## config.mk

```make
export PLATFORM = asap7
export DESIGN_NAME = alu_sliced
export DESIGN_NICKNAME = d
export VERILOG_FILES = /design/src/rtl/alu_sliced.sv
export SDC_FILE = /design/constraint.sdc
export NUM_CORES = 2
export LEC_CHECK = 0
export BUFFER_PORTS_ARGS = -buffer_cell BUFx4_ASAP7_75t_R
export CORE_MARGIN = 1.5
export CORE_UTILIZATION = 25
export CORNER = BC
export CTS_BUF_LIST = BUFx16f_ASAP7_75t_R
export CTS_CLUSTER_DIAMETER = 8
export DETAILED_ROUTE_END_ITERATION = 10
export PLACE_DENSITY = 0.49
export SLEW_MARGIN = 20
export SYNTH_ARGS = -nofsm -noshare
export SYNTH_HDL_FRONTEND = slang
export SYNTH_SLANG_ARGS = --single-unit
```

## constraint.sdc

```tcl
# times in ps, capacitances in fF
create_clock -name clk -period 1750 [get_ports clk]
set_input_delay 175 -clock clk [delete_from_list [all_inputs] [get_ports clk]]
set_output_delay 175 -clock clk [all_outputs]
set_load 1 [all_outputs]
```

## src/rtl/alu_sliced.sv

```systemverilog
// Multi-cycle ALU that processes WIDTH-bit operands SLICE bits per clock, with valid/ready handshakes.
// Optional status flags are built only when ALU_SLICED_FLAGS_EN is defined; otherwise the flag ports read 0.
module alu_sliced #(
    parameter int WIDTH = 128,
    parameter int SLICE = 32
) (
    input  logic             clk,
    input  logic             rst,
    input  logic             in_valid,
    output logic             in_ready,
    input  logic [WIDTH-1:0] op1,
    input  logic [WIDTH-1:0] op2,
    input  logic             cin,
    input  logic [2:0]       opsel,
    input  logic             mode,
    output logic             out_valid,
    input  logic             out_ready,
    output logic [WIDTH-1:0] result,
    output logic             cout,
    output logic             c_flag,
    output logic             z_flag,
    output logic             o_flag,
    output logic             s_flag
);
    localparam int NSLICE = WIDTH / SLICE;
    localparam int KW     = (NSLICE > 1) ? $clog2(NSLICE) : 1;

    typedef enum logic [1:0] {IDLE, BUSY, DONE} state_t;

    state_t           state_reg, state_next;
    logic [KW-1:0]    k_reg, k_next;
    logic [WIDTH-1:0] a_reg, a_next, b_reg, b_next;
    logic [2:0]       opsel_reg, opsel_next;
    logic             mode_reg, mode_next;
    logic             carry_reg, carry_next;
    logic [WIDTH-1:0] acc_reg, acc_next;
    logic [WIDTH-1:0] result_reg, result_next;
    logic             cout_reg, cout_next;

    logic [SLICE-1:0] a_sl, b_sl, ea, eb, lres, slice_res;
    logic [SLICE:0]   sum;
    logic             slice_cout, eff_cin, accept, last, finish;

    assign accept = (state_reg == IDLE) && in_valid;
    assign last   = (k_reg == KW'(NSLICE - 1));
    assign finish = (state_reg == BUSY) && last;

    // Operation carry-in, chosen at acceptance and then replaced by each slice's carry-out.
    always_comb begin
        eff_cin = 1'b0;
        case (opsel)
            3'b001, 3'b011: eff_cin = cin;
            3'b010, 3'b100: eff_cin = 1'b1;
            default:        eff_cin = 1'b0;
        endcase
    end

    // One slice of the datapath; pass ops are folded into the adder with a zeroed operand.
    always_comb begin
        a_sl = a_reg[k_reg*SLICE +: SLICE];
        b_sl = b_reg[k_reg*SLICE +: SLICE];
        ea   = a_sl;
        eb   = b_sl;
        case (opsel_reg)
            3'b010, 3'b011: eb = ~b_sl;
            3'b100, 3'b110: eb = '0;
            3'b101:         eb = '1;
            3'b111:         ea = '0;
            default:        eb = b_sl;
        endcase
        sum = {1'b0, ea} + {1'b0, eb} + {{SLICE{1'b0}}, carry_reg};
        case (opsel_reg)
            3'b000:  lres = a_sl & b_sl;
            3'b001:  lres = a_sl | b_sl;
            3'b010:  lres = a_sl ^ b_sl;
            3'b011:  lres = ~a_sl;
            3'b100:  lres = ~(a_sl & b_sl);
            3'b101:  lres = ~(a_sl | b_sl);
            3'b110:  lres = ~(a_sl ^ b_sl);
            default: lres = b_sl;
        endcase
        slice_res  = mode_reg ? lres : sum[SLICE-1:0];
        slice_cout = mode_reg ? 1'b0 : sum[SLICE];
    end

    always_comb begin
        state_next  = state_reg;
        k_next      = k_reg;
        a_next      = a_reg;
        b_next      = b_reg;
        opsel_next  = opsel_reg;
        mode_next   = mode_reg;
        carry_next  = carry_reg;
        acc_next    = acc_reg;
        result_next = result_reg;
        cout_next   = cout_reg;
        case (state_reg)
            IDLE: begin
                if (in_valid) begin
                    state_next = BUSY;
                    k_next     = '0;
                    a_next     = op1;
                    b_next     = op2;
                    opsel_next = opsel;
                    mode_next  = mode;
                    carry_next = eff_cin;
                    acc_next   = '0;
                end
            end
            BUSY: begin
                acc_next[k_reg*SLICE +: SLICE] = slice_res;
                carry_next = slice_cout;
                if (last) begin
                    state_next  = DONE;
                    result_next = acc_next;
                    cout_next   = slice_cout;
                end else begin
                    k_next = k_reg + KW'(1);
                end
            end
            DONE: begin
                if (out_ready) state_next = IDLE;
            end
            default: state_next = IDLE;
        endcase
    end

    always_ff @(posedge clk or posedge rst) begin
        if (rst) begin
            state_reg  <= IDLE;
            k_reg      <= '0;
            a_reg      <= '0;
            b_reg      <= '0;
            opsel_reg  <= '0;
            mode_reg   <= 1'b0;
            carry_reg  <= 1'b0;
            acc_reg    <= '0;
            result_reg <= '0;
            cout_reg   <= 1'b0;
        end else begin
            state_reg  <= state_next;
            k_reg      <= k_next;
            a_reg      <= a_next;
            b_reg      <= b_next;
            opsel_reg  <= opsel_next;
            mode_reg   <= mode_next;
            carry_reg  <= carry_next;
            acc_reg    <= acc_next;
            result_reg <= result_next;
            cout_reg   <= cout_next;
        end
    end

    assign in_ready  = (state_reg == IDLE);
    assign out_valid = (state_reg == DONE);
    assign result    = result_reg;
    assign cout      = cout_reg;

`ifdef ALU_SLICED_FLAGS_EN
    logic zacc_reg, zacc_next;
    logic z_reg, z_next, o_reg, o_next, s_reg, s_next;

    // Zero flag accumulates slice by slice; overflow uses the MSB slice's effective operands.
    always_comb begin
        zacc_next = zacc_reg;
        z_next    = z_reg;
        o_next    = o_reg;
        s_next    = s_reg;
        if (accept) zacc_next = 1'b1;
        if (state_reg == BUSY) zacc_next = zacc_reg & ~(|slice_res);
        if (finish) begin
            z_next = zacc_next;
            s_next = slice_res[SLICE-1];
            o_next = ~mode_reg && (opsel_reg <= 3'b101) &&
                     (ea[SLICE-1] == eb[SLICE-1]) && (slice_res[SLICE-1] != ea[SLICE-1]);
        end
    end

    always_ff @(posedge clk or posedge rst) begin
        if (rst) begin
            zacc_reg <= 1'b0;
            z_reg    <= 1'b0;
            o_reg    <= 1'b0;
            s_reg    <= 1'b0;
        end else begin
            zacc_reg <= zacc_next;
            z_reg    <= z_next;
            o_reg    <= o_next;
            s_reg    <= s_next;
        end
    end

    assign c_flag = cout_reg;
    assign z_flag = z_reg;
    assign o_flag = o_reg;
    assign s_flag = s_reg;
`else
    assign c_flag = 1'b0;
    assign z_flag = 1'b0;
    assign o_flag = 1'b0;
    assign s_flag = 1'b0;
`endif

endmodule
```

==> flow_results.org <==
** Floorplanning
- Total die area :: 2223 sq um
- Std cell rows :: roughly 160
- I/O pin count :: 400
- Die Ht :: about 47 microns
- Area of the core :: around 1900 sq um
- Once the floorplan was initialized, standard cells occupied 25.10% of the core.
- The floorplan step set the die width to 47.15 microns.

** Critical path
- In this run the critical register-to-register path is launched from state_reg[1].
- Crit path launch type :: primary input
- Cell mode on critical path :: BUFx6f
- Count of buffer and inverter cells on the critical path :: 4
- For the worst setup path, the data arrival time is 759 ps.
- Cell chain of the critical path :: BUFx4 > NAND2x2 > BUFx6f > BUFx6f > BUFx6f > NOR2x1 > AOI21x1
- Of all nets on the critical path, the largest fanout is 108.
- At the worst endpoint, the required time is 1803 ps.
- The critical path in this run is classified as primary input to flop.
- On the critical path the largest part of the delay comes from buffers and inverters.
- Critical Path Source :: in_valid
- Among all stages on the critical path, the largest delay is contributed by NAND2x2.
- STA classifies the critical path endpoint as a flop.
- In this design, the stage delay of the slowest critical-path cell is 120 ps.

** Clocking
- CTS built an H-tree with a depth of 2.
- Hold Buf Count CTS :: 0
- TritonCTS built the clock tree.
- Post-CTS resize count :: 0
- In this run the deepest clock path goes through 3 buffers.
- Clock tree sinks :: 490
- Clock latency on the worst-skew pair :: slightly below 80 ps
- Buffers added to address setup during post-CTS repair amount to 0.
- After clock tree synthesis, the clock-pin slew on the worst setup and hold paths is 10 ps.
- Buffer cell driving the clock tree root :: BUFx16f
- Counting the buffers created by CTS gives 53.

** Layout
- Number of nets at the end of the flow :: 4420
- Count of inserted antenna diode cells :: 0
- Layout fillers :: between 8000 and 9000
- Area growth from synthesis to layout :: 18.01%
- Proportion of layout cells with a drive suffix above 1 :: roughly two fifths

** STA
- At the pin with the least slew margin, the transition time is 273.2 ps.
- Setup repair after global routing left no endpoint under its margin.
- In this run the tightest slew margin relative to its limit is about 15%.
- Setup violations remaining at the end of the flow were counted as 0.
- The worst path meets setup with approximately 1000 ps of slack.
- The number of hold-slack violations in the final timing report is 0.
- Summed over all failing endpoints, the final setup total negative slack is 0 ps.
- Period minus WS final :: 706.6 ps
- Setup skew after layout :: 14.72 ps
- Highest achievable clock rate :: 1.415 GHz
- The worst path uses 40.38% of the clock period.
- Fin. max-slew vios :: 0

** Synth
- After technology mapping, the gate count stands at roughly 3400.
- Sequential cell area fraction in the yosys report :: 38.11%
- Largest area contributor in the netlist :: DFFASRHQNx1
- For this run, the number of Yosys warnings is 1.
- The synthesized netlist contains 49 unique library cells.
- Summing every instance area after synthesis gives a little under 500 sq um.
- The top cell type by area accounts for between 30% and 40% of the synthesized area.
- Post-synth top flop :: DFFASRHQNx1
- Top post-synthesis cells by area :: DFFASRHQNx1 38%, OA21x2 7.3%, NAND2x1 5.5%
- Avg Cell Area, Syn :: 0.1416 sq um
- #FFs+latches synth :: 490
- Of all flip-flops after synthesis, the portion carrying an async set or reset was 100.0%.
- In the synthesized netlist, the cells that appear most often are 490 x DFFASRHQNx1, 349 x OA21x2, 306 x NAND2x1.
- Most common cell in the netlist :: DFFASRHQNx1

** Routing
- For this block, wires on M2 add up to 7274 microns.
- M4 routed WL :: ~1500 microns
- Total M3 wirelength after detailed routing :: between 6000 and 7000 microns
- Starting DRC count in detailed routing :: 1090
- The detail route stage leaves a number of antenna-violating nets equal to 0.
- Detail-routed net length per standard cell :: 3.448 microns
- Dividing the detail-routed via count by the number of cells gives 8.081.
- Total via count after detailed routing :: 37221
- For this run, design rule violations remaining after detail routing come to 0.
- The first detailed-routing pass ran for 5 iterations.
- For this block, the routed nets add up to ~16000 microns of wire.

** Global route
- In the global route stage, overall resource usage came out at 8.235%.
- The first global-routing pass estimated 22040 microns of wire.
- Via count of the first global-routing pass :: 31064
- Global routing finished with a remaining overflow of 0.
- Entering global routing, the biggest net connects 139 pins.

** Hold path
- Launch instance of the worst min-delay path :: result[104]
- The min-delay analysis places its worst path in the category flop to flop.

** Placement
- During placement, the flow inserted port buffers numbering 395.
- At the placement stage, the worst setup path has a slack of 1095 ps.
- Final Wtd Congestion :: approximately 0.58
- Detailed placement finished with a half-perimeter wire length of 11820 microns.

** Job
- Max Cap Viol :: 0

** Outcome
- The flow ran to the end, and the final reports show no timing, DRC or antenna violations.
metrics by stage:
stage                     cell area, sq um  util, %  instances  hold WS [ps]
after floorplan                      508.9        -       3933         36.83
after global placement               544.3    28.03       4499         38.09
final                                575.1    29.62       4606         38.21
after global routing                 575.1    29.62       4606         39.60
after detailed placement             544.3    28.03       4499         38.38
after CTS                            572.9    29.50       4599         38.54
kinds of logic after synthesis:
family | synth area share (%)
compound gates | 33.04
xor+xnor | 2.507
fa+ha+maj | 1.376
buf+inv | 6.549
flops | 38.11
other cells | 0.01795
simple gates | 18.39
worst register-to-register path: stages, from the launching register on:
cell and delay, ps:
DFFASRHQNx1 59, AND2x2 49, NAND2x2 176, BUFx6f 52
BUFx6f 130, BUFx6f 101, NOR2x1 73, AOI21x1 14
routing by layer:
| metal | share of wire (%) | GRT usage [%] | up-vias |
|---|---|---|---|
| M4 | 9.2 | 2.433 | 282 |
| M3 | 42 | 14.34 | 2204 |
| M7 | 0 | 0 | - |
| M2 | 46 | 22.25 | 21584 |
| M5 | 2.9 | 1.586 | 0 |
| M6 | 0 | 0 | 0 |
| M1 | - | - | 13151 |
path summary, 6_finish.rpt:
check | endpoint | slack (ps) | cells past startpoint
setup / recovery | b_reg[102] | 1043 | 7
hold / removal | result[104] | 38 | 1
setup reg to reg | b_reg[102] | 1079 | 7
hold reg to reg | result[104] | 38 | 1
max in group asynchronous | a_reg[71] | 1341 | 7
min in group asynchronous | result[57] | 107 | 2
cell type report:
type | instances | area (sq um) | share of cell area (%)
tie cells | 494 | 21.61 | 3.757
clock buffers | 53 | 17.00 | 2.956
repair buffers | 435 | 46.03 | 8.004
multi-input cells | 2418 | 269.7 | 46.90
well taps | 408 | 11.90 | 2.069
inverters | 261 | 11.56 | 2.010
flip-flops and latches | 490 | 185.7 | 32.30
clock inverters | 47 | 11.53 | 2.005
placed cells by master, fill, tap and decap left out, types with 10 or more instances in the layout:
| cell type | instances |
|---|---|
| BUFx4 | 395 |
| TIEHIx1 | 490 |
| MAJx2 | 48 |
| CKINVDCx6p67 | 10 |
| AOI211x1 | 97 |
| AOI21x1 | 106 |
| NAND2x1 | 305 |
| BUFx16f | 60 |
| OR5x1 | 22 |
| BUFx3 | 23 |
| AND4x1 | 24 |
| OR2x2 | 99 |
| AO22x1 | 12 |
| AO211x2 | 97 |
| BUFx6f | 10 |
| XOR2x2 | 11 |
| OA21x2 | 349 |
| NOR2x1 | 143 |
| OR3x1 | 98 |
| AND2x2 | 232 |
| INVx1 | 257 |
| XNOR2x2 | 63 |
| AND3x1 | 58 |
| AO32x1 | 110 |
| AO21x1 | 232 |
| OA211x2 | 128 |
| OAI22x1 | 38 |
| OAI21x1 | 31 |
| DFFASRHQNx1 | 490 |
| AO221x1 | 40 |
Power is not shown: default switching activity piles up to over one toggle a cycle in this logic, so the estimate is an artifact.
